## config.mk

```make
export PLATFORM = asap7
export DESIGN_NAME = aq_gemac_mdio_master
export DESIGN_NICKNAME = d
export VERILOG_FILES = /design/src/rtl/aq_gemac_mdio_master.sv
export SDC_FILE = /design/constraint.sdc
export NUM_CORES = 1
export LEC_CHECK = 0
export BUFFER_PORTS_ARGS = -buffer_cell BUFx2_ASAP7_75t_R
export CAP_MARGIN = 20
export CORE_MARGIN = 1
export CORE_UTILIZATION = 59
export CORNER = BC
export DETAILED_ROUTE_END_ITERATION = 8
export PLACE_DENSITY = 0.8
export SKIP_CTS_REPAIR_TIMING = 1
export SLEW_MARGIN = 25
export SYNTH_ARGS = -nofsm -noshare
export SYNTH_HDL_FRONTEND = slang
export SYNTH_SLANG_ARGS = --single-unit
```

## constraint.sdc

```tcl
# times in ps, capacitances in fF
create_clock -name CLK -period 650 [get_ports CLK]
set_input_delay 0 -clock CLK [delete_from_list [all_inputs] [get_ports CLK]]
set_output_delay 0 -clock CLK [all_outputs]
set_load 1 [all_outputs]
```

## src/rtl/aq_gemac_mdio_master.sv

```systemverilog
// aq_gemac_mdio_master
// IEEE 802.3 Clause 22 MDIO management master. It sends one read or write
// frame per accepted request and returns read data. A TA bit of 1 means that
// no PHY answered.
// Defining AQ_GEMAC_MDIO_C45_EN adds Clause 45 framing (ST=00, OP from
// MIIM_OP) for requests that set MIIM_C45=1.
module aq_gemac_mdio_master #(
  parameter int CLK_DIV      = 25,  // CLK cycles per MDC half-period, >= 2
  parameter int PREAMBLE_LEN = 32   // preamble ones, 0..32
) (
  input  logic        CLK,
  input  logic        RST_N,
  input  logic        MIIM_REQUEST,
  input  logic        MIIM_WRITE,
  input  logic [4:0]  MIIM_PHY_ADDRESS,
  input  logic [4:0]  MIIM_REG_ADDRESS,
  input  logic [15:0] MIIM_WDATA,
  input  logic        MIIM_C45,
  input  logic [1:0]  MIIM_OP,
  output logic [15:0] MIIM_RDATA,
  output logic        MIIM_RVALID,
  output logic        MIIM_RERR,
  output logic        MIIM_BUSY,
  output logic        MDC,
  input  logic        MDIO_IN,
  output logic        MDIO_OUT,
  output logic        MDIO_OUT_ENABLE
);

  localparam int               DIV_W    = $clog2(CLK_DIV);
  localparam logic [DIV_W-1:0] DIV_LAST = DIV_W'(CLK_DIV - 1);
  localparam logic             PRE_EN   = (PREAMBLE_LEN > 0);
  localparam logic [4:0]       PRE_LAST = PRE_EN ? 5'(PREAMBLE_LEN - 1) : 5'd0;

  localparam logic [3:0] S_IDLE = 4'd0;
  localparam logic [3:0] S_PRE  = 4'd1;
  localparam logic [3:0] S_ST   = 4'd2;
  localparam logic [3:0] S_OP   = 4'd3;
  localparam logic [3:0] S_PHY  = 4'd4;
  localparam logic [3:0] S_REG  = 4'd5;
  localparam logic [3:0] S_TA   = 4'd6;
  localparam logic [3:0] S_DATA = 4'd7;
  localparam logic [3:0] S_DONE = 4'd8;

  logic [3:0]       state, adv_state;
  logic [4:0]       bit_cnt, adv_cnt;   // bits left in the field, minus one
  logic [DIV_W-1:0] div_cnt;
  logic [4:0]       phy_q, reg_q;
  logic [15:0]      wdata_q, rx_shift;
  logic [1:0]       st_q, op_q;
  logic             rd_q, ta_err;
  logic             tick, mdc_rise, mdc_fall, tx_out, tx_oe;

`ifndef AQ_GEMAC_MDIO_C45_EN
  logic unused_c45;
  assign unused_c45 = ^{MIIM_C45, MIIM_OP};
`endif

  assign tick     = MIIM_BUSY && (div_cnt == DIV_LAST);
  assign mdc_rise = tick && !MDC;
  assign mdc_fall = tick && MDC;

  // Frame position after the current bit: next bit of this field, or the next field.
  always_comb begin
    // NOTE: default every output first so no path leaves one unassigned (no latch).
    adv_state = state;
    adv_cnt   = bit_cnt - 5'd1;
    if (bit_cnt == 5'd0) begin
      case (state)
        S_PRE:   begin adv_state = S_ST;   adv_cnt = 5'd1;  end
        S_ST:    begin adv_state = S_OP;   adv_cnt = 5'd1;  end
        S_OP:    begin adv_state = S_PHY;  adv_cnt = 5'd4;  end
        S_PHY:   begin adv_state = S_REG;  adv_cnt = 5'd4;  end
        S_REG:   begin adv_state = S_TA;   adv_cnt = 5'd1;  end
        S_TA:    begin adv_state = S_DATA; adv_cnt = 5'd15; end
        S_DATA:  begin adv_state = S_DONE; adv_cnt = 5'd0;  end
        default: begin adv_state = S_IDLE; adv_cnt = 5'd0;  end
      endcase
    end
  end

  // Pad value and enable for the bit at the position computed above.
  always_comb begin
    tx_oe  = 1'b1;
    tx_out = 1'b0;
    case (adv_state)
      S_PRE:  tx_out = 1'b1;
      S_ST:   tx_out = st_q[adv_cnt[0]];
      S_OP:   tx_out = op_q[adv_cnt[0]];
      S_PHY:  tx_out = phy_q[adv_cnt[2:0]];
      S_REG:  tx_out = reg_q[adv_cnt[2:0]];
      S_TA:   if (rd_q) tx_oe = 1'b0; else tx_out = adv_cnt[0];  // write TA = 1,0
      S_DATA: if (rd_q) tx_oe = 1'b0; else tx_out = wdata_q[adv_cnt[3:0]];
      default: tx_oe = 1'b0;
    endcase
  end

  // Request accept, MDC divider, bit sequencing and read capture.
  always_ff @(posedge CLK or negedge RST_N) begin
    if (!RST_N) begin
      state           <= S_IDLE;
      bit_cnt         <= 5'd0;
      div_cnt         <= '0;
      phy_q           <= 5'd0;
      reg_q           <= 5'd0;
      wdata_q         <= 16'd0;
      st_q            <= 2'b00;
      op_q            <= 2'b00;
      rd_q            <= 1'b0;
      ta_err          <= 1'b0;
      rx_shift        <= 16'd0;
      MIIM_RDATA      <= 16'd0;
      MIIM_RVALID     <= 1'b0;
      MIIM_RERR       <= 1'b0;
      MIIM_BUSY       <= 1'b0;
      MDC             <= 1'b0;
      MDIO_OUT        <= 1'b0;
      MDIO_OUT_ENABLE <= 1'b0;
    end else begin
      // NOTE: non-blocking updates, so every register here sees the values from before the edge.
      MIIM_RVALID <= 1'b0;
      if (!MIIM_BUSY) begin
        div_cnt <= '0;
        if (MIIM_REQUEST) begin
          phy_q     <= MIIM_PHY_ADDRESS;
          reg_q     <= MIIM_REG_ADDRESS;
          wdata_q   <= MIIM_WDATA;
          st_q      <= 2'b01;
          op_q      <= MIIM_WRITE ? 2'b01 : 2'b10;
          rd_q      <= !MIIM_WRITE;
`ifdef AQ_GEMAC_MDIO_C45_EN
          if (MIIM_C45) begin
            st_q <= 2'b00;
            op_q <= MIIM_OP;
            rd_q <= MIIM_OP[1];
          end
`endif
          MIIM_BUSY       <= 1'b1;
          MIIM_RERR       <= 1'b0;
          ta_err          <= 1'b0;
          MDC             <= 1'b0;
          state           <= PRE_EN ? S_PRE : S_ST;
          bit_cnt         <= PRE_EN ? PRE_LAST : 5'd1;
          // The first bit is a preamble 1, or the leading 0 of ST.
          MDIO_OUT        <= PRE_EN;
          MDIO_OUT_ENABLE <= 1'b1;
        end
      end else if (state == S_DONE) begin
        MIIM_BUSY <= 1'b0;
        state     <= S_IDLE;
        div_cnt   <= '0;
      end else begin
        div_cnt <= tick ? '0 : div_cnt + 1'b1;
        if (mdc_rise) begin
          MDC <= 1'b1;
          if (rd_q && state == S_TA && bit_cnt == 5'd0) ta_err <= MDIO_IN;
          if (rd_q && state == S_DATA) rx_shift <= {rx_shift[14:0], MDIO_IN};
        end
        if (mdc_fall) begin
          MDC             <= 1'b0;
          state           <= adv_state;
          bit_cnt         <= adv_cnt;
          MDIO_OUT        <= tx_out;
          MDIO_OUT_ENABLE <= tx_oe;
          if (adv_state == S_DONE) begin
            MIIM_RERR <= rd_q && ta_err;
            if (rd_q) begin
              MIIM_RDATA  <= rx_shift;
              MIIM_RVALID <= 1'b1;
            end
          end
        end
      end
    end
  end

endmodule

```

; ---- After elaboration in Yosys (flattened, before gate mapping)
; Cells that the tools add are included.
[op_classes]
n_eq_ne = 24
n_reduce_logical = 23
n_lt_le_gt_ge = 3
add_sub_neg = 2
n_mux = 59
bitwise = 2
[ops]
columns = op, count
row1 = 5-bit 2-to-1 mux, 8
row2 = 1-bit 2-to-1 mux, 38
row3 = "4-bit by 3-bit equality test with 1-bit output, second input constant", 8
row4 = 4-bit one-hot mux with 7 select lines, 1
row5 = 4-bit 2-to-1 mux, 5
row6 = "4-bit by 2-bit equality test with 1-bit output, second input constant", 4
row7 = 4-bit one-hot mux with 3 select lines, 1
row8 = 4-bit AND reduction, 3
row9 = "4-bit by 1-bit equality test with 1-bit output, second input constant", 2
row10 = "4-bit equality test, second input constant", 2
row11 = "2-bit by 1-bit inequality test with 1-bit output, second input constant", 4
row12 = 1-bit logical AND, 7
row13 = 1-bit one-hot mux with 7 select lines, 1
row14 = 1-bit binary-select mux with 3-bit select, 2
row15 = "3-bit by 1-bit inequality test with 1-bit output, second input constant", 2
row16 = 3-bit AND reduction, 2
row17 = "5-bit by 1-bit adder with 5-bit output, second input constant", 1
row18 = "5-bit equality test, second input constant", 1
row19 = 5-bit logical NOT, 1
row20 = "4-bit by 5-bit less-than comparator with 1-bit output, second input constant", 1
row21 = 5-bit AND reduction, 1
row22 = 5-bit OR reduction, 1
row23 = "5-bit by 1-bit subtractor with 5-bit output, second input constant", 1
row24 = 1-bit binary-select mux with 4-bit select, 1
row25 = 11 further kinds, 15
[totals]
word_cells = 131
output_inout_bits = 22
input_bits = 34
regBits = 83

; ---- Longest topological paths before layout
; Gate-level depths: netlist (run 1).
[logic_depth]
ltp_word = 11
depth_mapped = 10
mapped_depth_nobuf = 7

; ---- Worst setup path after synthesis (run 1)
; Ideal clock, no wire load.
[synth_timing]
path_kind = flip-flop to flip-flop
startpoint = register state[0]
endpoint = register MIIM_RDATA[13]
n_path_buf = 2
period_less_slack_ps = 236.7
stages_incl_launch_ff = 9
path_slack_ps = 413.3
required_time_ps = 634.9
setup_time_ps = 15.1
t_arrival_ps = 221.6
cell_sequence = DFFASRHQNx1 BUFx6f INVx1 AND3x1 AOI21x1 OR5x1 BUFx3 AND2x2 AOI21x1
[synth_via]
elab_chain_cells = 5
elab_cells_between_ends = 13
cone_classes = eq/ne: 9 / mux: 2 / bitwise: 1 / reduce/logical: 1
[synth_lines]
columns = item, line_no
row1 = "start, declared", 45  ; logic [3:0] state, adv_state;
row2 = "start signal, assigned", 142  ; state <= PRE_EN ? S_PRE : S_ST;
row3 = "start signal, assigned", 161  ; state <= adv_state;
row4 = 4-bit by 3-bit equality test with 1-bit output (tied with other cells), 69  ; case (state)
row5 = 4-bit one-hot mux with 7 select lines, 69
row6 = 4-bit 2-to-1 mux, 68  ; if (bit_cnt == 5'd0) begin
row7 = 4-bit equality test, 165  ; if (adv_state == S_DONE) begin
row8 = 5-bit AND reduction (no source line) *, n/a
row9 = "end signal, assigned", 168  ; MIIM_RDATA <= rx_shift;
row10 = "end, declared", 20  ; output logic [15:0] MIIM_RDATA,
; Every way passes the cells marked *; elsewhere a longest branch is shown, timed or not.
; A chain may end at the register's enable or synchronous reset.

; ---- Final worst setup path (run 1)
[layout_timing]
startpoint = register MIIM_BUSY
endpoint = register rx_shift[0]
[layout_via]
elab_chain_cells = 3
[layout_lines]
columns = item, line_no
row1 = "start, declared", 23  ; output logic MIIM_BUSY,
row2 = "start signal, assigned", 115  ; MIIM_BUSY <= 1'b0;
row3 = "start signal, assigned", 138  ; MIIM_BUSY <= 1'b1;
row4 = "start signal, assigned", 149  ; MIIM_BUSY <= 1'b0;
row5 = 1-bit logical AND, 59  ; assign tick = MIIM_BUSY && (div_cnt == DIV_LAST);
row6 = 1-bit logical AND, 60  ; assign mdc_rise = tick && !MDC;
row7 = 4-bit AND reduction (no source line) *, n/a
row8 = "end signal, assigned", 157  ; if (rd_q && state == S_DATA) rx_shift <= {rx_shift[14:0], MDIO_IN};
row9 = "end, declared", 49  ; logic [15:0] wdata_q, rx_shift;
; Marks and branches as above.

==> summary.md, run 1 <==
| Metric | Value |
|---|---|
| Status | complete, no violations |
| R2R setup slack | 314 ps |
| Distinct cells, synth | 38 |
| Rows | 38 |
| DP Wirelength | 847 um |
| Post-synthesis cell area | 65.3 sq um |
| Yosys reg bits | 82 |
| # fillers | 492 |
| Initial DRC Count | 90 |
| Reg2reg end | rx_shift[0] |
| Crit Path Max Fanout | 18 |
| First-pass DRT Iterations | 4 |
| CTS Sinks | 82 |
| Footprint of the multi-input gates | 29.8 sq um |
| Share of cells above drive strength 1 | 38.5% |
| XOR/XNOR share of the synthesized area | 1.47% |
| Area growth from synthesis to layout | 26.8% |
| Core area | 107 sq um |
| Startpoint Class | flop |
| Drt total wl | 1.39 mm |
| Number of global-route vias before repair | 4091 |
| Vias | 5077 |
| CTS buffer count | 9 |
| RSZ-0062 raised after global routing | false |
| Wirelength per Cell | 1.82 um |
| Ant diodes | 0 |
| Max Cap Viol | 0 |
| TritonCTS clock tree | built |
| Adder-Cell Fraction of Synth Area | 0% |
| Worst-path clk slew | 29 ps |
| Die Area | 157 sq um |
| Worst reg2reg path depth | 6 |
| Htree depth | 3 |
| Synthesis Warnings | 1 |
| DIE WIDTH | 12.5 um |
| Mapped Cells | 445 |
| Net Switching | 0.168 mW |
| Post-layout min period | 336 ps |
| Clk buf depth | 2 |
| Slew HR | 53.2% |
| Starting Density | 60.8% |
| CTS Root Cell | BUFx2 |
| Compound-Gate Fraction of Synth Area | 23.0% |
| Clk_skew | 4.54 ps |
| I/O pins | 56 |
| Reg area | 31.1 sq um |
| Critical Path AT | 372 ps |
| Setup crit end kind | flop |
| Sequential fraction of the synthesis area | 47.6% |
| Register share of total power | 44.5% |
| DRC | 0 |
| Sw Ratio | 34.4% |
| Post-route ant nets | 0 |
| Leakage power | 41.1 nW |
| Vias per std cell | 6.66 |
| Clk Latency, worst-skew pair | 49 ps |
| Total grt overflow | 0 |
| Worst reg2reg path startpoint | MIIM_BUSY |
| Setup WS pre-CTS | 339 ps |
| Worst-margin pin slew | 150 ps |
| Setup tns final | 0 ps |
| Routability cong. | 0.592 |
| Fin. max-slew vios | 0 |
| First-pass GRT wire length | 1.92 mm |
| Peak VDD IR | 0.00337 V |
| Final setup fails | 0 |
| Pwr/cell area | 5900 nW/um^2 |
| Port bufs | 52 |
| Internal power | 0.321 mW |
| Post-route setup slack | 314 ps |
| Largest net degree at the start of global routing | 49 |
| Worst endpoint required time | 686 ps |
| Global-route usage over all layers | 9.46% |
| Die Y | 12.5 um |
| Tcrit/Tclk final | 51.7% |
| Combinational family with the most area after synthesis | compound AO/OA/AOI/OAI gates |
| Fmax | 2980 MHz |
| Hold WS | 3.07 ps |
| Fin. Hold Viols | 0 |
| Critical path class | reg -> reg |
| Mean Syn Cell Area | 0.147 sq um |
| Hold Path Class | in -> async |
| Clk network pwr share | 23.9% |
| # nets final | 715 |
| Post-synthesis simple-gate area fraction | 21.2% |
| Logic pwr share | 31.6% |
[layer usage]
layer	up-vias	track usage [%]	routed length, um
M1	1911	-	-
M2	2770	22.2	460
M3	349	18.7	743
M4	47	3.44	143
M5	0	2.29	39
M6	0	0	0
M7	-	0	0
[per-stage QoR]
step,power (mW),area [sq um],cells,utilization [%]
after floorplan,0.323,68.8,526,-
after global placement,0.336,72.7,629,67.6
after detailed placement,0.338,72.7,629,67.6
after CTS,0.451,74.3,645,69.1
after global routing,0.504,82.8,762,77.0
final,0.489,82.8,762,77.0
[cell usage in the layout (no fill, tap or decap), types with 2 or more instances in the layout]
master | netlist | layout
INVx1 | 46 | 46
AO21x1 | 33 | 33
OR4x1 | 4 | 4
AOI21x1 | 39 | 39
AO22x1 | 4 | 4
XNOR2x2 | 3 | 3
OA31x2 | 2 | 2
BUFx2 | 17 | 179
AOI211x1 | 2 | 2
XOR2x2 | 3 | 3
OA21x2 | 23 | 23
AND4x1 | 10 | 10
AND3x1 | 35 | 35
AND2x2 | 27 | 27
TIEHIx1 | 1 | 82
OA211x2 | 4 | 4
OR3x1 | 11 | 11
OAI21x1 | 12 | 12
DFFASRHQNx1 | 82 | 82
OA33x2 | 2 | 2
INVx3 | 0 | 2
NOR2x1 | 24 | 24
NAND2x1 | 25 | 25
OR2x2 | 9 | 9
BUFx12 | 0 | 2
AND5x1 | 2 | 2
AO221x1 | 6 | 6
[logic make-up after synthesis]
logic type / Yosys count
xor gates and xnor gates: 6
other: 1
AOI/OAI and AO/OA: 132
and+or+nand+nor: 151
buffers and inverters: 73
DFF: 82
[cells in the mapped netlist, drive strengths merged]
cell type	number	area share, %
OR2	9	1.2
AO221	6	1.3
NAND2	25	3.3
INV	47	3.2
OA22	1	0.22
DFFASRHQN	82	48
AOI21	39	7.0
OR5	1	0.18
XNOR2	3	0.74
TIEHI	1	0.067
AO32	1	0.18
NOR3	1	0.25
AND4	10	1.6
OA211	4	0.71
OAI21	12	2.1
AOI211	2	0.54
NAND3	1	0.25
AO22	4	0.80
XOR2	3	0.74
AND5	3	0.80
AND3	35	4.7
BUF	26	3.5
OA31	2	0.67
OR4	4	0.63
OA33	2	0.45
OA221	1	0.36
AO21	33	4.4
AND2	27	3.6
OA21	23	3.6
NOR2	24	3.2
OR3	11	1.5
AOI22	1	0.22
AO31	1	0.36
[worst max-delay path, cell delays in order (launching register included)]
cell	delay, ps
DFFASRHQNx1	89
INVx2	36
AND4x1	63
NAND2x1	70
NAND2x1	23
OA21x2	18
BUFx2	13
[final cells by class]
class	instances	area share (%)
Sequential cell	82	37.5
Multi-Input combinational cell	289	36.0
Timing Repair Buffer	170	15.0
Tie cell	82	4.33
Tap cell	76	2.68
Inverter	47	2.50
Clock buffer	13	1.66
Clock inverter	3	0.282
[sequential cells by signal (all words and copies together) (netlist names), 2 cells and up]
name        flops
MIIM_RDATA     16
bit_cnt         5
div_cnt         5
op_q            2
phy_q           5
reg_q           5
rx_shift       16
state           4
wdata_q        16
[power groups by stage]
stage                     Sequential, mW  Combinational (mW)  Clock, mW
after floorplan                    0.207               0.116          0
after global placement             0.220               0.116          0
after detailed placement           0.221               0.118          0
after CTS                          0.216               0.118      0.116
after global routing               0.219               0.161      0.124
final                              0.217               0.154      0.117
[worst max-delay path by stage]
stage,end,from,slack [ps]
2_1_floorplan,MIIM_RDATA[13],state[0],413
3_3_place_gp,rx_shift[0],MIIM_BUSY,342
3_5_place_dp,rx_shift[0],MIIM_BUSY,339
4_1_cts,rx_shift[0],MIIM_BUSY,333
5_1_grt,rx_shift[0],MIIM_BUSY,306
6_report,rx_shift[0],MIIM_BUSY,314
Note: power is estimated with default switching activity, not from simulation.
==> run 2, diff against run 1 <==
ABC_AREA = 1   (was default)
clock period = 350 ps   (was 650 ps; I/O delays follow)
==> run 2 against run 1 <==
Against the previous run: clock power is 66% higher; sequential power is 4% higher; die area is 0.93% higher; final area is 1.4% higher; register-to-register slack worse by 260 ps; global-route usage is 0.79 points lower; critical endpoint is now MDIO_OUT_ENABLE.
==> summary.md, run 2 <==
| Metric | Value |
|---|---|
| Status | complete, no violations |
| Compound-Gate Fraction of Synth Area | 18.8% (-4.2 points) |
| Starting Density | 61.1% (+0.35 points) |
| Total chip power | 0.466 mW (-4.8%) |
| Leading cell type in the layout, fill and taps excluded | BUFx2 |
| Share of cells above drive strength 1 | 33.3% (-5.2 points) |
| Largest cells by area after synthesis | DFFASRHQNx1 (47%), NOR2x1 (9.4%), NAND2x1 (7.4%), AO21x1 (6.1%), INVx1 (4.8%) |
| Hold WS | 1.34 ps (-1.73 ps) |
| Placed Area | 73.8 sq um (+1.5%) |
| Post-synth ARST share | 100% (unchanged) |
| First-pass GRT wire length | 1.84 mm (-4.3%) |
| Startpoint Class | flop |
| Post-route setup slack | 53.6 ps (-261 ps) |
| Largest area contributor in the netlist | DFFASRHQNx1 |
| Hold Path Class | in -> reg |
| Clk_skew | 7.06 ps (+2.52 ps) |
| Cell count after placement | 668 (+6.2%) |
| Setup WS pre-CTS | 66.1 ps (-272 ps) |
| Initial DRC Count | 134 (+49%) |
| Adder-Cell Fraction of Synth Area | 0% (unchanged) |
| RSZ-0062 raised after global routing | false |
| I/O pins | 56 (unchanged) |
| Worst-path cell chain | INVx1, NAND2x1, NAND2x1, NAND3x1, INVx1, AND3x1, AOI21x1 |
| Post-layout min period | 296 ps (-39.4 ps) |
| Largest net degree at the start of global routing | 50 (+2.0%) |
| Worst-path clk slew | 36 ps (+6 ps) |
| Worst endpoint required time | 386 ps (-300 ps) |
| Leakage power | 45.9 nW (+12%) |
| Crit Path Max Fanout | 19 (+1) |
| Drt total wl | 1.32 mm (-5.1%) |
| Setup tns final | 0 ps (unchanged) |
| Pwr/cell area | 5550 nW/um^2 (-6.1%) |
| Critical Path AT | 333 ps (-39 ps) |
| Rows | 38 (unchanged) |
| # nets final | 758 (+6.0%) |
| Most frequent cells in the layout | BUFx2 (183), DFFASRHQNx1 (82), TIEHIx1 (82) |
| Top layer in use | M6 |
| Yosys reg bits | 82 (unchanged) |
| Mean Syn Cell Area | 0.138 sq um (-5.9%) |
| Slew HR | 63.9% (+11 points) |
| Clk Latency, worst-skew pair | 51 ps (+2 ps) |
| Core area | 108 sq um (+0.52%) |
| Critical path class | reg -> reg |
| Clk buf depth | 2 (unchanged) |
| CTS Sinks | 82 (unchanged) |
| CTS Root Cell | BUFx2 |
| XOR/XNOR share of the synthesized area | 1.21% (-0.26 points) |
| TritonCTS clock tree | built |
| DRC | 0 (unchanged) |
| Global-route usage over all layers | 8.67% (-0.79 points) |
| Area growth from synthesis to layout | 27.2% |
| Sequential fraction of the synthesis area | 47.1% (-0.52 points) |
| Vias per std cell | 6.16 (-7.6%) |
| Mapped Cells | 478 (+7.4%) |
| Ant diodes | 0 (unchanged) |
| M3 wire length | 725 um (-2.4%) |
| Number of global-route vias before repair | 4092 (+0.024%) |
| Die Area | 158 sq um (+0.93%) |
| Wl on M2 | 432 um (-6.1%) |
| Tcrit/Tclk final | 84.7% (+33 points) |
| Max Cap Viol | 0 (unchanged) |
| Top Registers | MIIM_RDATA (16), rx_shift (16), wdata_q (16) |
| DP Wirelength | 802 um (-5.4%) |
| Fin. max-slew vios | 0 (unchanged) |
| Max stage delay cell, worst path | DFFASRHQNx1 |
| CTS buffer count | 9 (unchanged) |
| First-pass DRT Iterations | 3 (-1) |
| Post-synthesis simple-gate area fraction | 24.6% (+3.4 points) |
| DIE WIDTH | 12.6 um (+0.46%) |
| Peak VDD IR | 0.00330 V (-2.3%) |
| Post-route ant nets | 0 (unchanged) |
| Fin. Hold Viols | 0 (unchanged) |
| Combinational family with the most area after synthesis | simple AND/OR/NAND/NOR gates |
| Count leader, synth | DFFASRHQNx1 |
| Buf+Inv Stages, Crit Path | 2 (unchanged) |
| Port bufs | 52 (unchanged) |
| Critical Path Max Stage Delay | 85 ps (-3 ps) |
| Fin util | 77.7% (+0.68 points) |
| Top FF cell, synth | DFFASRHQNx1 |
| Routability cong. | 0.544 (-8.1%) |
| Delay-heaviest family, CP | simple AND/OR/NAND/NOR gates |
| Fmax | 3370 MHz (+13%) |
| Fin cells | 805 (+5.6%) |
| Setup crit end kind | flop |
| Die Y | 12.6 um (+0.46%) |
| Synth top area share | 47.1% (-0.52 points) |
| Worst-margin pin slew | 115 ps (-34.4 ps) |
| Synthesis Warnings | 1 (unchanged) |
| Post-synthesis cell area | 66.0 sq um (+1.1%) |
| Htree depth | 3 (unchanged) |
| M4 wire len | 120 um (-16%) |
| Distinct cells, synth | 32 (-16%) |
| Post-route design area | 84.0 sq um (+1.4%) |
| Vias | 4956 (-2.4%) |
| Total grt overflow | 0 (unchanged) |
| Final setup fails | 0 (unchanged) |
| Synth top cells by count | DFFASRHQNx1 (82), INVx1 (73), NOR2x1 (71) |
| Wirelength per Cell | 1.63 um (-10%) |
[run 2: cell types whose count changed in the layout (fill, tap and decap cells not counted), sizes merged, moves of 6 or more]
cell	delta
AND3	-17
AO221	-6
AOI21	-23
AND2	-15
NAND2	+34
NOR2	+49
OA21	-11
OR3	-11
INV	+30
OR2	-9
AO21	+26
OAI21	+11
AND4	-8
[run 2: layout make-up]
cell class,instances,area (sq um)
clock buffer,11,0.904
tie,82,3.59
multi-input combinational,298,29.4
clock inverter,5,0.467
tap,76,2.22
fill,511,24.1
timing repair buffer,176,12.9
inverter,75,3.34
sequential,82,31.1
[run 2: logic make-up after synthesis]
group / count (synthesis)
XOR/XNOR: 5
AND/OR/NAND/NOR: 174
AO/OA/AOI/OAI: 119
flip-flops: 82
other: 1
buffers and inverters: 97
[run 2: final timing paths]
path	to	slack, ps	from	depth (start not counted)
max	MDIO_OUT_ENABLE	54	MIIM_BUSY	7
min	st_q[0]	1	MIIM_REQUEST	4
max reg2reg	MDIO_OUT_ENABLE	54	MIIM_BUSY	7
min reg2reg	bit_cnt[4]	39	bit_cnt[4]	1
max in group asynchronous	phy_q[3]	289	RST_N	6
min in group asynchronous	rx_shift[15]	10	RST_N	6
[run 2: tightest hold or removal path, cell delays in order]
cell and delay (ps):
BUFx2 11, BUFx2 21, BUFx2 18, AO21x1 14
[run 2: layer usage]
layer | track usage, % | vias up
M7 | 0 | -
M6 | 0 | 0
M5 | 3.28 | 2
M4 | 2.54 | 37
M3 | 17.8 | 308
M2 | 18.9 | 2693
M1 | - | 1916
[run 2: where the power goes]
group	switching (mW)	internal [mW]
Sequential	0	0.226
Clock	0.132	0.0623
Combinational	0.0243	0.0212
==> run 3, diff against run 2 <==
ABC_AREA = 0   (was 1)
clock period = 292 ps   (was 350 ps; I/O delays follow)
==> run 3 against run 2 <==
Against the previous run: worst hold slack better by 2.8 ps; clock-buffer cell count is 4 higher; setup slack worse by 37 ps; largest power group unchanged.
==> summary.md, run 3 (synthesis gave the netlist of run 1 again) <==
| Metric | Value |
|---|---|
| Status | complete, no violations |
| Footprint of the multi-input gates | 29.8 sq um (+1.3%) |
| Crit Path Max Fanout | 16 (-3) |
| Number of global-route vias before repair | 4193 (+2.5%) |
| Hold WS | 4.15 ps (+2.81 ps) |
| CTS Sinks | 82 (unchanged) |
| Rows | 38 (unchanged) |
| Area growth from synthesis to layout | 28.3% |
| Clk Latency, worst-skew pair | 50 ps (-2 ps) |
| Initial DRC Count | 114 (-15%) |
| Top Registers | MIIM_RDATA (16), rx_shift (16), wdata_q (16) |
| Global-route usage over all layers | 9.81% (+1.1 points) |
| Slew HR | 56.0% (-8.0 points) |
| Worst-margin pin slew | 141 ps (+25.6 ps) |
| Most frequent cells in the layout | BUFx2 (182), DFFASRHQNx1 (82), TIEHIx1 (82) |
| Wirelength per Cell | 1.89 um (+16%) |
| M4 wire len | 147 um (+23%) |
| Critical Path AT | 310 ps (-23 ps) |
| Vias per std cell | 6.75 (+9.7%) |
| CTS buffer count | 9 (unchanged) |
| DRC | 0 (unchanged) |
| CTS Root Cell | BUFx2 |
| Die Area | 157 sq um (-0.92%) |
| Die Y | 12.5 um (-0.46%) |
| Critical path class | reg -> reg |
| Reg area | 31.1 sq um (unchanged) |
| Drt total wl | 1.47 mm (+11%) |
| Wl on M2 | 461 um (+6.7%) |
| Ant diodes | 0 (unchanged) |
| Worst-path clk slew | 29 ps (-7 ps) |
| DIE WIDTH | 12.5 um (-0.46%) |
| TritonCTS clock tree | built |
| Tcrit/Tclk final | 94.2% (+9.5 points) |
| Htree depth | 3 (unchanged) |
| Largest net degree at the start of global routing | 43 (-14%) |
| RSZ-0062 raised after global routing | false |
| M3 wire length | 809 um (+12%) |
| Starting Density | 60.8% (-0.35 points) |
| Leading cell type in the layout, fill and taps excluded | BUFx2 |
| # nets final | 727 (-4.1%) |
| Setup tns final | 0 ps (unchanged) |
| DP Wirelength | 892 um (+11%) |
| Reg2reg end | MIIM_RDATA[7] |
| Total grt overflow | 0 (unchanged) |
| Sw Ratio | 34.3% (+0.80 points) |
| Share of cells above drive strength 1 | 39.5% (+6.2 points) |
| Register share of total power | 43.3% (-5.2 points) |
| Clk network pwr share | 23.0% (-19 points) |
| Vias | 5228 (+5.5%) |
| Clk_skew | 4.81 ps (-2.25 ps) |
| Top layer in use | M5 |
| Critical path origin | state[3] |
| R2R setup slack | 17 ps (-37 ps) |
| Core area | 107 sq um (-0.51%) |
| Port bufs | 52 (unchanged) |
| # fillers | 491 (-3.9%) |
| Routability cong. | 0.596 (+9.4%) |
| Fmax | 3640 MHz (+7.8%) |
| Post-route ant nets | 0 (unchanged) |
| Hold Path Class | in -> async |
| Pwr/cell area | 13000 nW/um^2 (+130%) |
| Startpoint Class | flop |
| Setup crit end kind | flop |
| Worst endpoint required time | 327 ps (-59 ps) |
| Fin. Hold Viols | 0 (unchanged) |
| Fin. max-slew vios | 0 (unchanged) |
| First-pass GRT wire length | 1.97 mm (+7.1%) |
| Worst reg2reg path depth | 7 (unchanged) |
| Peak VDD IR | 0.00636 V (+93%) |
| Clk buf depth | 2 (unchanged) |
| Max Cap Viol | 0 (unchanged) |
| Logic pwr share | 33.6% (+24 points) |
| Internal power | 0.715 mW (+130%) |
| I/O pins | 56 (unchanged) |
| First-pass DRT Iterations | 4 (+1) |
| Final setup fails | 0 (unchanged) |
| Net Switching | 0.374 mW (+140%) |
| Worst reg2reg path startpoint | state[3] |
| Leakage power | 42.4 nW (-7.6%) |
| Post-layout min period | 275 ps (-21.3 ps) |
-- run 3: worst max path at each step --
stage | endpoint | slack [ps]
CTS | MIIM_RDATA[7] | 22
finish | MIIM_RDATA[7] | 17
global route | MIIM_RDATA[7] | 6
floorplan | MIIM_RDATA[13] | 55
global placement | MIIM_RDATA[8] | 29
detailed placement | MIIM_RDATA[7] | 26
-- run 3: power groups by stage --
stage | combinational, mW | sequential, mW | clock, mW
finish | 0.366 | 0.472 | 0.251
detailed placement | 0.281 | 0.480 | 0
floorplan | 0.258 | 0.461 | 0
global route | 0.381 | 0.476 | 0.263
global placement | 0.277 | 0.478 | 0
CTS | 0.282 | 0.469 | 0.249
-- run 3: through the flow --
step                      utilization [%]  setup slack [ps]  total power, mW  area [sq um]  instances
after floorplan                         -              55.3            0.719          68.8        526
final                                78.0              16.9             1.09          83.8        774
after global placement               68.5              29.5            0.755          73.7        640
after CTS                            70.0              21.7             1.00          75.2        656
after global routing                 78.0              6.40             1.12          83.8        774
after detailed placement             68.5              25.8            0.760          73.7        640
-- run 3: cell type report --
| type | count | share of cell area [%] |
|---|---|---|
| Sequential cell | 82 | 37.1 |
| Tap cell | 76 | 2.64 |
| Tie cell | 82 | 4.28 |
| Clock buffer | 15 | 1.74 |
| Multi-Input combinational cell | 289 | 35.6 |
| Inverter | 47 | 2.47 |
| Clock inverter | 1 | 0.0870 |
| Timing Repair Buffer | 182 | 16.1 |
-- run 3: worst max-delay path, stage by stage, from the launching register on --
cell and delay [ps]:
DFFASRHQNx1 71, INVx1 27, AND4x1 28, AND2x2 16, AOI21x1 10, OR5x1 65, AND2x2 29, AOI21x1 9
-- run 3: metal layers --
layer	global-route usage (%)	vias to the layer above
M1	-	1935
M2	23.0	2844
M3	19.7	398
M4	2.21	51
M5	3.50	0
M6	0	0
M7	0	-
